### src/rtl/riscv_pkg.sv
// Shared RISC-V decode constants, shadow-RAS state type and the link-register test.
package riscv_pkg;

    localparam logic [6:0] OPC_JAL  = 7'b1101111;
    localparam logic [6:0] OPC_JALR = 7'b1100111;

    typedef enum logic [1:0] {
        IDLE  = 2'd0,
        CHECK = 2'd1,
        HALT  = 2'd2
    } ras_state_t;

    // x1 (ra) and x5 (t0) are the ABI link registers.
    function automatic logic is_link(input logic [4:0] r);
        return (r == 5'd1) || (r == 5'd5);
    endfunction

endpackage

### src/rtl/shadow_ras_if.sv
// riscv_bus view used by the shadow RAS: IF/ID snoop inputs in, stall and security flags out.
interface shadow_ras_if #(
    parameter int DEPTH = 16
);
    localparam int CW = $clog2(DEPTH) + 1;

    logic          ifid_valid;
    logic [31:0]   ins;
    logic [31:0]   IF_ID_pres_addr;
    logic [31:0]   branoff;
    logic          clr;
    logic          RAS_rdy;
    logic          ras_mismatch;
    logic          ras_overflow;
    logic          ras_underflow;
    logic [31:0]   mismatch_pc;
    logic [CW-1:0] ras_count;

    modport master (
        output ifid_valid, ins, IF_ID_pres_addr, branoff, clr,
        input  RAS_rdy, ras_mismatch, ras_overflow, ras_underflow, mismatch_pc, ras_count
    );

    modport slave (
        input  ifid_valid, ins, IF_ID_pres_addr, branoff, clr,
        output RAS_rdy, ras_mismatch, ras_overflow, ras_underflow, mismatch_pc, ras_count
    );

endinterface

### src/rtl/ras_mem.sv
// Return-address storage: one synchronous write port, one combinational read port, no reset.
module ras_mem #(
    parameter int DEPTH = 16,
    parameter int AW    = $clog2(DEPTH)
) (
    input  logic          clk,
    input  logic          we_i,
    input  logic [AW-1:0] waddr_i,
    input  logic [31:0]   wdata_i,
    input  logic [AW-1:0] raddr_i,
    output logic [31:0]   rdata_o
);

    logic [31:0] mem_q [DEPTH];

    always_ff @(posedge clk) begin
        if (we_i) begin
            mem_q[waddr_i] <= wdata_i;
        end
    end

    assign rdata_o = mem_q[raddr_i];

endmodule

### src/rtl/shadow_ras.sv
// Shadow return-address stack: mirrors call/return pairs seen in IF/ID and stalls the core
// for one cycle per return while the popped link is compared against the resolved target.
module shadow_ras
    import riscv_pkg::*;
#(
    parameter int DEPTH            = 16,
    parameter bit HALT_ON_MISMATCH = 1'b1
) (
    input  logic         clk,
    input  logic         Rst,
    shadow_ras_if.slave  bus
);

    localparam int AW = $clog2(DEPTH);
    localparam int CW = AW + 1;

    ras_state_t    state_q;
    logic          rdy_q;
    logic [AW-1:0] sp_q, sp_d, sp_m1;
    logic [CW-1:0] cnt_q, cnt_d;
    logic          mism_q, ovf_q, udf_q;
    logic [31:0]   mpc_q;
    logic [31:0]   top_q, target_q, pc_q;

    logic [6:0]    opc;
    logic [4:0]    rd, rs1;
    logic          ev, is_jal, is_jalr, rd_lnk, rs_lnk;
    logic          push, pop, pop_ok, empty, full;
    logic          ovf_ev, udf_ev, chk_fail;
    logic [31:0]   link_addr, mem_rdata;
    logic [AW-1:0] mem_waddr;

    // Decode is only live while IDLE; the core is stalled in CHECK/HALT so nothing is lost.
    assign opc     = bus.ins[6:0];
    assign rd      = bus.ins[11:7];
    assign rs1     = bus.ins[19:15];
    assign ev      = bus.ifid_valid && (state_q == IDLE);
    assign is_jal  = (opc == OPC_JAL);
    assign is_jalr = (opc == OPC_JALR);
    assign rd_lnk  = is_link(rd);
    assign rs_lnk  = is_link(rs1);

    assign push    = ev && (is_jal || is_jalr) && rd_lnk;
    assign pop     = ev && is_jalr && rs_lnk && (!rd_lnk || (rd != rs1));

    assign empty   = (cnt_q == '0);
    assign full    = (cnt_q == CW'(DEPTH));
    assign pop_ok  = pop && !empty;
    assign udf_ev  = pop && empty;
    assign ovf_ev  = push && !pop_ok && full;

    assign sp_m1     = sp_q - AW'(1);
    assign link_addr = bus.IF_ID_pres_addr + 32'd4;
    // A coincident pop frees the top slot, so the new link lands there instead of above it.
    assign mem_waddr = pop_ok ? sp_m1 : sp_q;
    assign chk_fail  = (state_q == CHECK) && (top_q != target_q);

    ras_mem #(
        .DEPTH (DEPTH),
        .AW    (AW)
    ) u_mem (
        .clk     (clk),
        .we_i    (push),
        .waddr_i (mem_waddr),
        .wdata_i (link_addr),
        .raddr_i (sp_m1),
        .rdata_o (mem_rdata)
    );

    always_comb begin
        sp_d  = sp_q;
        cnt_d = cnt_q;
        if (pop_ok && !push) begin
            sp_d  = sp_m1;
            cnt_d = cnt_q - CW'(1);
        end else if (push && !pop_ok) begin
            sp_d = sp_q + AW'(1);
            if (!full) begin
                cnt_d = cnt_q + CW'(1);
            end
        end
    end

    always_ff @(posedge clk or negedge Rst) begin
        if (!Rst) begin
            state_q <= IDLE;
            rdy_q   <= 1'b1;
            sp_q    <= '0;
            cnt_q   <= '0;
            mism_q  <= 1'b0;
            ovf_q   <= 1'b0;
            udf_q   <= 1'b0;
            mpc_q   <= '0;
        end else begin
            sp_q  <= sp_d;
            cnt_q <= cnt_d;
            ovf_q <= ovf_ev | (ovf_q & ~bus.clr);
            udf_q <= udf_ev | (udf_q & ~bus.clr);
            mism_q <= chk_fail | (mism_q & ~bus.clr);
            // Only the first mismatch is recorded; a clr in the same cycle re-arms the capture.
            if (chk_fail && (!mism_q || bus.clr)) begin
                mpc_q <= pc_q;
            end else if (bus.clr) begin
                mpc_q <= '0;
            end

            unique case (state_q)
                IDLE: begin
                    if (pop_ok) begin
                        state_q <= CHECK;
                        rdy_q   <= 1'b0;
                    end
                end
                CHECK: begin
                    if (!chk_fail || !HALT_ON_MISMATCH) begin
                        state_q <= IDLE;
                        rdy_q   <= 1'b1;
                    end else begin
                        state_q <= HALT;
                        rdy_q   <= 1'b0;
                    end
                end
                HALT: begin
                    if (bus.clr) begin
                        state_q <= IDLE;
                        rdy_q   <= 1'b1;
                    end
                end
                default: begin
                    state_q <= IDLE;
                    rdy_q   <= 1'b1;
                end
            endcase
        end
    end

    always_ff @(posedge clk) begin
        if (pop_ok) begin
            top_q    <= mem_rdata;
            target_q <= bus.branoff;
            pc_q     <= bus.IF_ID_pres_addr;
        end
    end

    assign bus.RAS_rdy       = rdy_q;
    assign bus.ras_mismatch  = mism_q;
    assign bus.ras_overflow  = ovf_q;
    assign bus.ras_underflow = udf_q;
    assign bus.mismatch_pc   = mpc_q;
    assign bus.ras_count     = cnt_q;

endmodule

### src/flat_wrapper.sv
// flat-port wrapper written by rule: the top's interface ports become plain ports
module shadow_ras_flat import riscv_pkg::*;
#(
    parameter int DEPTH            = 16,
    parameter bit HALT_ON_MISMATCH = 1'b1
)
  (clk, Rst, bus_ifid_valid, bus_ins, bus_IF_ID_pres_addr, bus_branoff, bus_clr, bus_RAS_rdy, bus_ras_mismatch, bus_ras_overflow, bus_ras_underflow, bus_mismatch_pc, bus_ras_count);
  shadow_ras_if #(.DEPTH(DEPTH)) bus_i ();
  input  logic clk;
  input  logic Rst;
  input wire logic [$bits(bus_i.ifid_valid)-1:0] bus_ifid_valid;
  input wire logic [$bits(bus_i.ins)-1:0] bus_ins;
  input wire logic [$bits(bus_i.IF_ID_pres_addr)-1:0] bus_IF_ID_pres_addr;
  input wire logic [$bits(bus_i.branoff)-1:0] bus_branoff;
  input wire logic [$bits(bus_i.clr)-1:0] bus_clr;
  output wire logic [$bits(bus_i.RAS_rdy)-1:0] bus_RAS_rdy;
  output wire logic [$bits(bus_i.ras_mismatch)-1:0] bus_ras_mismatch;
  output wire logic [$bits(bus_i.ras_overflow)-1:0] bus_ras_overflow;
  output wire logic [$bits(bus_i.ras_underflow)-1:0] bus_ras_underflow;
  output wire logic [$bits(bus_i.mismatch_pc)-1:0] bus_mismatch_pc;
  output wire logic [$bits(bus_i.ras_count)-1:0] bus_ras_count;
  assign bus_i.ifid_valid = bus_ifid_valid;
  assign bus_i.ins = bus_ins;
  assign bus_i.IF_ID_pres_addr = bus_IF_ID_pres_addr;
  assign bus_i.branoff = bus_branoff;
  assign bus_i.clr = bus_clr;
  assign bus_RAS_rdy = bus_i.RAS_rdy;
  assign bus_ras_mismatch = bus_i.ras_mismatch;
  assign bus_ras_overflow = bus_i.ras_overflow;
  assign bus_ras_underflow = bus_i.ras_underflow;
  assign bus_mismatch_pc = bus_i.mismatch_pc;
  assign bus_ras_count = bus_i.ras_count;
  shadow_ras #(.DEPTH(DEPTH), .HALT_ON_MISMATCH(HALT_ON_MISMATCH)) u_core (.clk(clk), .Rst(Rst), .bus(bus_i));
endmodule
### config.mk
export PLATFORM = ihp-sg13g2
export DESIGN_NAME = shadow_ras_flat
export DESIGN_NICKNAME = d
export VERILOG_FILES = /design/src/rtl/riscv_pkg.sv /design/src/rtl/shadow_ras_if.sv /design/src/rtl/ras_mem.sv /design/src/rtl/shadow_ras.sv /design/src/flat_wrapper.sv
export SDC_FILE = /design/constraint.sdc
export NUM_CORES = 1
export LEC_CHECK = 0
export ABC_AREA = 1
export BUFFER_PORTS_ARGS = -buffer_cell sg13g2_buf_4
export CAP_MARGIN = 30
export CORE_MARGIN = 30
export CORE_UTILIZATION = 30
export DETAILED_ROUTE_END_ITERATION = 10
export HOLD_SLACK_MARGIN = 0.15
export SYNTH_ARGS = -nofsm -noshare
export SYNTH_HDL_FRONTEND = slang
export SYNTH_SLANG_ARGS = --single-unit
### constraint.sdc
create_clock -name clk -period 2.8 [get_ports clk]
set_clock_uncertainty 0.2 [all_clocks]
set_input_delay 0.28 -clock clk [delete_from_list [all_inputs] [get_ports clk]]
set_output_delay 0.28 -clock clk [all_outputs]
set_load 0.01 [all_outputs]
==> results of run 1 <==
## flip-flops by register name (all words and copies together), names as in the netlist, 2 cells and up
signal / flops
u_core.u_mem.mem_q: 512
u_core.bus.mismatch_pc: 32
u_core.top_q: 32
u_core.sp_q: 4
u_core.state_q: 2
u_core.bus.ras_count: 5
u_core.pc_q: 32
u_core.target_q: 32
## cells in the final DEF, fill, tap and decap left out, types with 6 or more instances in the layout
master and instances:
sg13g2_dlygate4sd3_1 748, sg13g2_dfrbpq_1 655, sg13g2_tiehi 608, sg13g2_nand2_1 365, sg13g2_buf_1 351, sg13g2_o21ai_1 273, sg13g2_a22oi_1 258, sg13g2_nand3_1 235
sg13g2_mux2_1 208, sg13g2_a21oi_1 153, sg13g2_buf_4 148, sg13g2_nor2_1 138, sg13g2_buf_16 114, sg13g2_inv_1 86, sg13g2_xnor2_1 59, sg13g2_buf_2 55
sg13g2_a21o_1 32, sg13g2_buf_8 14, sg13g2_nand4_1 13, sg13g2_inv_2 13, sg13g2_nand2_2 9, sg13g2_nor3_1 7, sg13g2_nand2b_1 6, sg13g2_nor3_2 6
sg13g2_xor2_1 6
## layout make-up
type                       count  area share (%)
clock buffer                 113            6.56
clock inverter                 1         0.00696
inverter                      98           0.712
multi-input combinational   1780            23.2
sequential                   655            41.0
tie                          608            5.64
timing repair buffer        1321            22.8
## worst reg2reg max path, stage by stage, from the launching register on
cell and delay [ns]:
sg13g2_dfrbpq_1 0.22, sg13g2_nor2_1 0.11, sg13g2_buf_1 0.23, sg13g2_buf_1 0.27, sg13g2_buf_1 0.26, sg13g2_buf_1 0.22
sg13g2_buf_1 0.19, sg13g2_buf_1 0.17, sg13g2_a22oi_1 0.10, sg13g2_nand3_1 0.07, sg13g2_nand3_1 0.08, sg13g2_a21oi_1 0.15
sg13g2_a21o_1 0.11
## final timing paths
| check | from | to | slack [ns] |
|---|---|---|---|
| min in group asynchronous | Rst | u_core.bus.mismatch_pc[11] | 0.32 |
| worst min-delay path | u_core.target_q[18] | u_core.target_q[18] | 0.15 |
| worst max-delay path | bus_IF_ID_pres_addr[2] | u_core.u_mem.mem_q[14][8] | -0.20 |
| worst max register to register | u_core.sp_q[1] | u_core.top_q[28] | 0.29 |
| worst min register to register | u_core.target_q[18] | u_core.target_q[18] | 0.15 |
| max in group asynchronous | Rst | u_core.bus.mismatch_pc[28] | 1.45 |
## kinds of logic (layout without fill, tap and decap cells)
kind of cell	count (synthesis)	after routing	synth area share (%)
mux	208	208	7.13
buf+inv	367	1533	5.16
simple gates	791	791	11.9
flops	655	655	60.6
xor+xnor	65	65	1.78
other cells	1	608	0.0137
compound gates	716	716	13.4
## power groups by stage
stage	clock (mW)	combinational, mW	sequential [mW]
global placement	0	0.526	12.7
finish	8.82	0.665	12.6
CTS	8.79	0.626	12.6
global route	9.17	0.727	12.6
floorplan	0	0.298	12.7
detailed placement	0	0.527	12.7
## metal layers
| metal | track usage, % | routed length [µm] |
|---|---|---|
| Metal5 | 0 | 150 |
| Metal4 | 0.135 | 5340 |
| Metal3 | 11.1 | 55500 |
| Metal2 | 18.2 | 71700 |
## what timing repair did
item                                    CTS  global route
endpoints found under the hold margin   656             0
gates resized for setup                   0            33
endpoints found under the setup margin    0           178
setup buffers                             0            52
hold buffers                            752             0
==> results.py, run 1 <==
metrics = {
    "outcome": {
        "outcome": "finished, violations left",
        "violations_in_the_final_reports": "max-fanout violations, negative setup slack",
    },
    "floorplan": {
        "initial_core_util_pct": 30.1,
        "tapcell.inserted": 0,
        "fp-row-count": 111,
        "die_area_mm2": 0.230,
        "core_area_mm2": 0.176,
        "num_io_pins": 141,
        "floorplan.die.width_um": 480,
        "fp.dieH_um": 480,
    },
    "route": {
        "drtPass1Iterations": 5,
        "route.detailed.drc": 0,
        "drtIter0Drc": 1433,
        "via_per_inst": 5.84,
        "remaining_antenna_violation_count_after_routing": 0,
        "vias": 26700,
        "avgRoutedWirePerCell_um": 29.0,
        "detail_route.wirelength_um": 133000,
    },
    "synthesis": {
        "total_standard_cell_area_after_synthesis_mm2": 0.0529,
        "synth_seq_area_share_pct": 60.6,
        "synth.distinct_cells": 28,
        "syn-mean-instance-area_um2": 18.9,
        "most_instantiated_flip_flop_cell_in_the_synthesis_netlist": "sg13g2_dfrbpq_1",
        "yosys-top-cells-count": "sg13g2_dfrbpq_1 (655), sg13g2_nand2_1 (371), sg13g2_o21ai_1 (273)",
        "yosysMostFrequentCell": "sg13g2_dfrbpq_1",
        "synthesis.instances": 2803,
        "ys_ff_latch": 655,
        "post-synth-top-area-fraction_pct": 60.6,
        "post_synth_main_area_contributors": "sg13g2_dfrbpq_1 (61%), sg13g2_mux2_1 (7.1%), sg13g2_a22oi_1 (5.3%)",
        "synth.yosys.warnings": 1,
        "synth_top_cell_by_area": "sg13g2_dfrbpq_1",
    },
    "setup_path": {
        "category_of_the_critical_setup_timing_path": "in2reg",
        "cpMostUsedCell": "sg13g2_buf_1",
        "cp_data_required_time_ns": 2.83,
        "critical_path_peak_fanout": 7,
        "crit_cells": 28,
        "r2r_cell_count": 12,
        "worstPathBufferInverterCount": 23,
        "path_delay_family": "buffers and inverters",
        "crit_path_end_kind": "register",
        "critical_path_arrival_ns": 3.02,
        "cp_slowest_cell": "sg13g2_xnor2_1",
        "crit_path_start_kind": "input port",
        "stage_delay_of_the_slowest_cell_on_the_critical_path_ns": 0.32,
    },
    "power": {
        "pwr-share-seq_pct": 57.1,
        "power.leakage_nw": 6790,
        "netSwitchingFraction_pct": 15.3,
        "pwr-share-comb_pct": 3.0,
        "post-layout-total-power_mw": 22.1,
        "p_clk_share_pct": 39.9,
        "power_dens_cells_mw_per_mm2": 283,
        "vdd_ir_drop_max_uv": 7710,
        "switching_power_mw": 3.40,
        "p_int_mw": 18.7,
    },
    "sta": {
        "report.final.hold_viol_count": 0,
        "pins_over_their_fanout_limit": 1,
        "finalCritPeriodShare_pct": 107,
        "hold_ws_ns": 0.151,
        "final.setup.worst_slack_ns": -0.195,
        "rsz0062_at_grt": "yes",
        "worst_pin_slew_ns": 0.648,
        "maxSlewViolCount": 0,
        "timing.max_slew.rel_slack_pct": 74.1,
        "setup_viol_count_final": 34,
        "achievable-frequency_ghz": 0.334,
        "tmin_final_ns": 3.00,
        "fin_tns_setup_ns": -2.37,
    },
    "placed_design": {
        "place.port_buffers": 125,
        "post-place-ws_ns": -0.107,
        "detailed_place.area_mm2": 0.0603,
        "numPlacedInstances": 3661,
        "gp_congestion": 0.467,
        "hpwl_um": 85600,
    },
    "finish": {
        "antenna_cells": 0,
        "design_area_mm2": 0.0782,
        "drive_gt1_share_pct": 7.89,
        "sequential_cell_area_mm2": 0.0321,
        "non_filler_instance_count_after_layout": 4576,
        "fillerInstances": 9922,
        "finalCoreUtilization_pct": 44.4,
        "area_delta_synth_final_pct": 47.7,
        "finish.net_count": 4663,
        "multi_input_area_mm2": 0.0182,
    },
    "grt": {
        "gr-total-overflow": 0,
        "grt_first_pass_wirelength_um": 199000,
        "track_usage_pct": 7.19,
        "grt_antenna_before_repair": 1,
        "first_global_vias": 27500,
        "grt_max_degree": 17,
    },
    "clock_network": {
        "cts_buffer_depth": 3,
        "cts_max_level": 4,
        "tritoncts": "done",
        "insertion_delay_ns": 0.35,
        "post_cts_clock_slew_at_the_launch_and_capture_registers_of_the_worst_setup_and_hold_paths_ns": 0.03,
        "clk_root_buffer_cell": "sg13g2_buf_16",
        "cts_inserted_buffers": 99,
        "numClockSinks": 655,
    },
    "min_path": {
        "min_path_cells": 1,
        "hold_class": "reg2reg",
    },
    "run": {
        "cap_viol_max_count": 0,
    },
}
Power figures use the tool's default switching activity.
==> run 2, diff against run 1 <==
ABC_AREA = default   (was 1)
==> run 2 against run 1 <==
Effect of this change:
- the run ends with max-fanout violations unresolved
- register-to-register slack worse by 0.17 ns
- global-route usage down 0.77 points
- largest power group unchanged
- design area about the same
- cell count down 9.2%
- worst hold slack worse by 0.024 ns
- synthesized cell count down 9.4%
- sequential power about the same
==> results.py, run 2 <==
metrics = {
    "setup_path": {
        "critical_path_peak_fanout": 8,
        "cpMostUsedCell": "sg13g2_buf_1",
        "critical_path_arrival_ns": 2.72,
        "cp_slowest_cell": "sg13g2_buf_1",
        "critical_path.cell_chain": "nor4_1 > nand2_1 > nand4_1 > buf_1 > buf_1 > buf_1 > buf_1 > mux2_1 > dlygate4sd3_1",
        "stage_delay_of_the_slowest_cell_on_the_critical_path_ns": 0.42,
        "category_of_the_critical_setup_timing_path": "reg2reg",
        "cp_data_required_time_ns": 2.84,
        "crit_path_start_kind": "register",
        "crit_path_end_kind": "register",
    },
    "sta": {
        "tmin_final_ns": 2.68,
        "hold_ws_ns": 0.127,
        "setup_viol_count_final": 0,
        "report.final.hold_viol_count": 0,
        "fin_tns_setup_ns": 0,
        "rsz0062_at_grt": "no",
        "achievable-frequency_ghz": 0.374,
        "pins_over_their_fanout_limit": 1,
        "final.setup.worst_slack_ns": 0.124,
        "finalCritPeriodShare_pct": 95.6,
        "timing.max_slew.rel_slack_pct": 75.3,
        "maxSlewViolCount": 0,
        "worst_pin_slew_ns": 0.620,
    },
    "clock_network": {
        "numClockSinks": 655,
        "post_cts_clock_slew_at_the_launch_and_capture_registers_of_the_worst_setup_and_hold_paths_ns": 0.03,
        "cts_buffer_depth": 3,
        "cts_post_setup_buffers_inserted": 0,
        "tritoncts": "done",
        "insertion_delay_ns": 0.38,
        "cts_inserted_buffers": 99,
        "cts_max_level": 4,
        "clk_root_buffer_cell": "sg13g2_buf_16",
    },
    "finish": {
        "drive_gt1_share_pct": 7.56,
        "layout_common_cells": "sg13g2_dlygate4sd3_1 (712), sg13g2_dfrbpq_1 (655), sg13g2_tiehi (608), sg13g2_nand2_1 (501), sg13g2_o21ai_1 (491)",
        "largest_register_ffs": 512,
        "sequential_cell_area_mm2": 0.0321,
        "antenna_cells": 0,
        "finalCoreUtilization_pct": 42.7,
        "largest-register": "u_core.u_mem.mem_q",
        "most_common_cell_after_layout_fill_and_taps_aside": "sg13g2_dlygate4sd3_1",
        "fillerInstances": 10500,
        "finish.net_count": 4240,
        "area_delta_synth_final_pct": 41.4,
        "multi_input_area_mm2": 0.0200,
    },
    "power": {
        "power.leakage_nw": 7230,
        "power_dens_cells_mw_per_mm2": 284,
        "post-layout-total-power_mw": 22.2,
        "vdd_ir_drop_max_uv": 10900,
    },
    "grt": {
        "gr-total-overflow": 0,
        "grt_first_pass_wirelength_um": 180000,
        "grt_antenna_before_repair": 0,
        "grt_max_degree": 17,
        "track_usage_pct": 6.42,
        "first_global_vias": 24600,
    },
    "synthesis": {
        "post-synth-top-area-fraction_pct": 58.0,
        "post_synth_main_area_contributors": "sg13g2_dfrbpq_1 (58%), sg13g2_mux4_1 (11%), sg13g2_o21ai_1 (8.0%)",
        "synth_top_cell_by_area": "sg13g2_dfrbpq_1",
        "yosysMostFrequentCell": "sg13g2_dfrbpq_1",
        "most_instantiated_flip_flop_cell_in_the_synthesis_netlist": "sg13g2_dfrbpq_1",
        "total_standard_cell_area_after_synthesis_mm2": 0.0554,
        "syn-mean-instance-area_um2": 21.8,
        "synth_seq_area_share_pct": 58.0,
        "synthesis.instances": 2539,
        "synth.distinct_cells": 33,
        "ys_ff_latch": 655,
        "synth.yosys.warnings": 1,
        "yosys-top-cells-count": "sg13g2_dfrbpq_1 (655), sg13g2_nand2_1 (501), sg13g2_o21ai_1 (491)",
    },
    "floorplan": {
        "fp-row-count": 113,
        "core_area_mm2": 0.183,
        "num_io_pins": 141,
        "initial_core_util_pct": 30.2,
        "fp.dieH_um": 490,
        "tapcell.inserted": 0,
        "die_area_mm2": 0.240,
        "floorplan.die.width_um": 490,
    },
    "route": {
        "via_per_inst": 5.50,
        "vias": 22900,
        "avgRoutedWirePerCell_um": 28.7,
        "dr_wl_metal3_um": 58500,
        "total_routed_wire_length_on_the_metal2_layer_um": 59200,
        "drtIter0Drc": 926,
        "route.detailed.drc": 0,
        "wl_metal4_um": 1360,
        "max_layer_used": "Metal4",
        "remaining_antenna_violation_count_after_routing": 0,
        "drtPass1Iterations": 5,
        "detail_route.wirelength_um": 119000,
    },
    "placed_design": {
        "post-place-ws_ns": 0.260,
        "place.port_buffers": 125,
        "gp_congestion": 0.508,
        "hpwl_um": 84100,
    },
    "run": {
        "cap_viol_max_count": 0,
    },
    "min_path": {
        "hold_class": "reg2reg",
    },
    "outcome": {
        "outcome": "finished, violations left",
        "violations_in_the_final_reports": "max-fanout violations",
    },
}
## run 2: cell types whose count changed after synthesis, sizes merged, moves of 21 or more
cell   before  now
a22oi     258    3
o21ai     273  491
nand3     235   31
mux4        0  160
a21oi     153    2
nand2     374  501
nor2      140   15
inv        98   48
mux2      208  176
a21o       32    1
xor2        6   27
## run 2: final cells by class
type                            instances  area share [%]
Multi-Input combinational cell       1551            25.6
Tie cell                              608            5.64
Clock inverter                          1         0.00696
Sequential cell                       655            41.0
Timing Repair Buffer                 1177            20.8
Clock buffer                          113            6.55
Inverter                               48           0.336
## run 2: critical path: cells and delay by family (launching register included)
kind / cells / cell delay, ns
buffers and inverters: 5 / 1.51
DFF: 1 / 0.21
muxes: 1 / 0.21
and+or+nand+nor: 3 / 0.44
## run 2: logic make-up after synthesis
group | count (synthesis) | share of synthesized area (%)
DFF | 655 | 58.0
xor gates and xnor gates | 93 | 2.44
AOI/OAI and AO/OA | 497 | 8.16
and+or+nand+nor | 625 | 8.84
other | 1 | 0.0131
buffers and inverters | 332 | 5.79
muxes | 336 | 16.8
## run 2: power by group
part | switching (mW) | internal (mW)
Clock | 2.92 | 5.85
Sequential | 0.00933 | 12.7
Combinational | 0.370 | 0.373
## run 2: path summary, 6_finish.rpt
| path | depth (start not counted) | slack [ns] | end | start |
|---|---|---|---|---|
| max | 9 | 0.12 | u_core.pc_q[28] | u_core.bus.ras_count[2] |
| min | 1 | 0.13 | u_core.top_q[25] | u_core.top_q[25] |
| max reg2reg | 9 | 0.12 | u_core.pc_q[28] | u_core.bus.ras_count[2] |
| min reg2reg | 1 | 0.13 | u_core.top_q[25] | u_core.top_q[25] |
| max in group asynchronous | 5 | 1.38 | u_core.bus.mismatch_pc[27] | Rst |
| min in group asynchronous | 2 | 0.36 | u_core.bus.mismatch_pc[9] | Rst |
## run 2: timing repair
action / in CTS / in global routing
hold buffers: 689 / 23
endpoints found under the setup margin: 0 / 1
gates resized for setup: 0 / 1
endpoints found under the hold margin: 645 / 23
## run 2: per-layer routing
layer / up-vias / global-route usage (%)
Metal1: 12100 / -
Metal2: 10500 / 14.5
Metal3: 218 / 11.5
Metal4: 0 / 0.0139
Metal5: - / 0
## run 2: metrics by stage
step,std cells,cell area [µm²]
final,4153,78300
after global routing,4153,78300
after CTS,4130,77900
after detailed placement,3327,61500
after global placement,3327,61500
after floorplan,3146,59800
==> run 3, diff against run 2 <==
ABC_AREA = 1   (was default)
REMOVE_ABC_BUFFERS = 1   (was default)
==> run 3 against run 2 <==
Effect of this change:
- the run still ends with max-fanout violations unresolved
- clock power about the same
- routed wire length is 13% higher
- fmax shrank 3.3%
- total power fell by 0.51%
- cell count grew 9.7%
- critical path depth grew 1
- sequential power barely moved
- design area up 0.25%
- sequential share of layout area shrank 0.10 points
- setup slack worse by 0.090 ns
- largest cell class unchanged
- largest power group unchanged
==> results.py, run 3 (synthesis gave the netlist of run 1 again) <==
metrics = {
    "route": {
        "detail_route.wirelength_um": 134000,
        "vias": 26400,
        "drtPass1Iterations": 5,
        "wl_metal4_um": 5510,
        "dr_wl_metal3_um": 58700,
        "drtIter0Drc": 1626,
        "total_routed_wire_length_on_the_metal2_layer_um": 69800,
        "remaining_antenna_violation_count_after_routing": 0,
        "avgRoutedWirePerCell_um": 29.4,
        "route.detailed.drc": 0,
        "via_per_inst": 5.80,
    },
    "floorplan": {
        "fp-row-count": 111,
        "initial_core_util_pct": 30.1,
        "core_area_mm2": 0.176,
        "floorplan.die.width_um": 480,
        "num_io_pins": 141,
        "die_area_mm2": 0.230,
        "tapcell.inserted": 0,
        "fp.dieH_um": 480,
    },
    "clock_network": {
        "clk_root_buffer_cell": "sg13g2_buf_16",
        "cts_buffer_depth": 3,
        "post_cts_clock_slew_at_the_launch_and_capture_registers_of_the_worst_setup_and_hold_paths_ns": 0.02,
        "cts_max_level": 4,
        "numClockSinks": 655,
        "insertion_delay_ns": 0.35,
        "cts_inserted_buffers": 99,
        "tritoncts": "done",
    },
    "finish": {
        "area_delta_synth_final_pct": 48.2,
        "fillerInstances": 9990,
        "finalCoreUtilization_pct": 44.6,
        "largest-register": "u_core.u_mem.mem_q",
        "most_common_cell_after_layout_fill_and_taps_aside": "sg13g2_dlygate4sd3_1",
        "multi_input_area_mm2": 0.0182,
        "largest_register_ffs": 512,
        "sequential_cell_area_mm2": 0.0321,
        "drive_gt1_share_pct": 9.15,
        "antenna_cells": 0,
        "layout_common_cells": "sg13g2_dlygate4sd3_1 (752), sg13g2_dfrbpq_1 (655), sg13g2_tiehi (608), sg13g2_nand2_1 (369), sg13g2_o21ai_1 (273)",
        "finish.net_count": 4644,
    },
    "setup_path": {
        "crit_path_start_kind": "input port",
        "critical_path_peak_fanout": 3,
        "cp_slowest_cell": "sg13g2_dlygate4sd3_1",
        "critical_path_arrival_ns": 2.79,
        "category_of_the_critical_setup_timing_path": "in2reg",
        "cpMostUsedCell": "sg13g2_dlygate4sd3_1",
        "stage_delay_of_the_slowest_cell_on_the_critical_path_ns": 0.43,
        "critical_path.cell_chain": "dlygate4sd3_1 > buf_4 > nand3_1 > dlygate4sd3_1 > nor3_1 > dlygate4sd3_1 > nand2_1 > dlygate4sd3_1 > o21ai_1 > dlygate4sd3_1",
        "cp_data_required_time_ns": 2.82,
        "crit_path_start": "bus_ins[1]",
        "crit_path_end_kind": "register",
        "worst_r2r_startpoint": "u_core.target_q[3]",
    },
    "power": {
        "power.leakage_nw": 6770,
        "power_dens_cells_mw_per_mm2": 282,
        "vdd_ir_drop_max_uv": 14500,
    },
    "grt": {
        "grt_max_degree": 17,
        "grt_antenna_before_repair": 0,
        "first_global_vias": 27400,
        "grt_first_pass_wirelength_um": 202000,
        "track_usage_pct": 7.43,
        "gr-total-overflow": 0,
    },
    "sta": {
        "setup_viol_count_final": 0,
        "tmin_final_ns": 2.77,
        "timing.max_slew.rel_slack_pct": 80.1,
        "achievable-frequency_ghz": 0.362,
        "maxSlewViolCount": 0,
        "report.final.hold_viol_count": 0,
        "worst_pin_slew_ns": 0.498,
        "final.setup.worst_slack_ns": 0.0339,
        "pins_over_their_fanout_limit": 1,
        "finalCritPeriodShare_pct": 98.8,
        "fin_tns_setup_ns": 0,
    },
    "min_path": {
        "hold_class": "reg2reg",
        "hold_start": "u_core.u_mem.mem_q[12][3]",
    },
    "outcome": {
        "violations_in_the_final_reports": "max-fanout violations",
        "outcome": "finished, violations left",
    },
    "placed_design": {
        "place.port_buffers": 125,
        "gp_congestion": 0.486,
        "hpwl_um": 89600,
        "post-place-ws_ns": -0.243,
    },
    "run": {
        "cap_viol_max_count": 0,
    },
}
==> run 3: changes by cell type in the layout (fill, tap and decap cells not counted), sizes merged, moves of 11 or more <==
| cell | before | now |
|---|---|---|
| a22oi | 3 | 258 |
| o21ai | 491 | 273 |
| nand3 | 31 | 235 |
| mux4 | 160 | 0 |
| a21oi | 2 | 153 |
| nand2 | 501 | 374 |
| nor2 | 15 | 140 |
| buf | 578 | 660 |
| inv | 49 | 99 |
| dlygate4sd3 | 712 | 752 |
| mux2 | 176 | 208 |
| a21o | 1 | 32 |
| xor2 | 27 | 6 |
| and2 | 12 | 1 |
==> run 3: path summary, 6_finish.rpt <==
check,end,slack (ns),cells past startpoint
worst max-delay path,u_core.bus.ras_overflow,0.03,10
worst min-delay path,u_core.u_mem.mem_q[12][3],0.14,1
worst max register to register,u_core.bus.mismatch_pc[9],0.27,11
min in group asynchronous,u_core.bus.ras_underflow,0.32,2
worst min register to register,u_core.u_mem.mem_q[12][3],0.14,1
max in group asynchronous,u_core.bus.mismatch_pc[21],1.28,5
==> run 3: per-stage QoR <==
stage | power [mW] | hold WS (ns) | area [µm²] | std cells
global route | 22.5 | 0.147 | 78400 | 4557
global placement | 13.3 | 0.0773 | 60800 | 3679
CTS | 22.1 | 0.150 | 78200 | 4547
finish | 22.1 | 0.143 | 78400 | 4557
detailed placement | 13.3 | 0.0809 | 60800 | 3679
floorplan | 13.0 | 0.0682 | 55200 | 3141
==> run 3: final cells by class <==
type	instances	share of cell area, %
timing repair buffer	1302	23.1
inverter	98	0.708
tie	608	5.62
sequential	655	40.9
multi-input combinational	1780	23.1
clock buffer	113	6.53
clock inverter	1	0.00694
==> run 3: critical path: cells and delay by family <==
family / cells / cell delay, ns
buffers and inverters: 6 / 2.10
and+or+nand+nor: 3 / 0.32
AOI/OAI and AO/OA: 1 / 0.09
==> run 3: per-layer routing <==
metal / up-vias / track usage (%) / share of wire, %
Metal1: 13200 / - / -
Metal2: 12500 / 18.2 / 52
Metal3: 755 / 11.9 / 44
Metal4: 8 / 0.113 / 4.1
Metal5: - / 0 / 0.012
==> run 3: timing repair <==
action | CTS | global route
resized for setup | 0 | 29
endpoints found under the hold margin | 654 | 1
setup endpoints to repair | 0 | 204
setup buffers | 0 | 10
hold buffers | 754 | 1
==> run 3: power by group <==
group          internal, mW  switching, mW  total (mW)
sequential             12.6        0.00829        12.6
combinational         0.248          0.422       0.671
clock                  5.85           2.95        8.80
total                  18.7           3.37        22.1
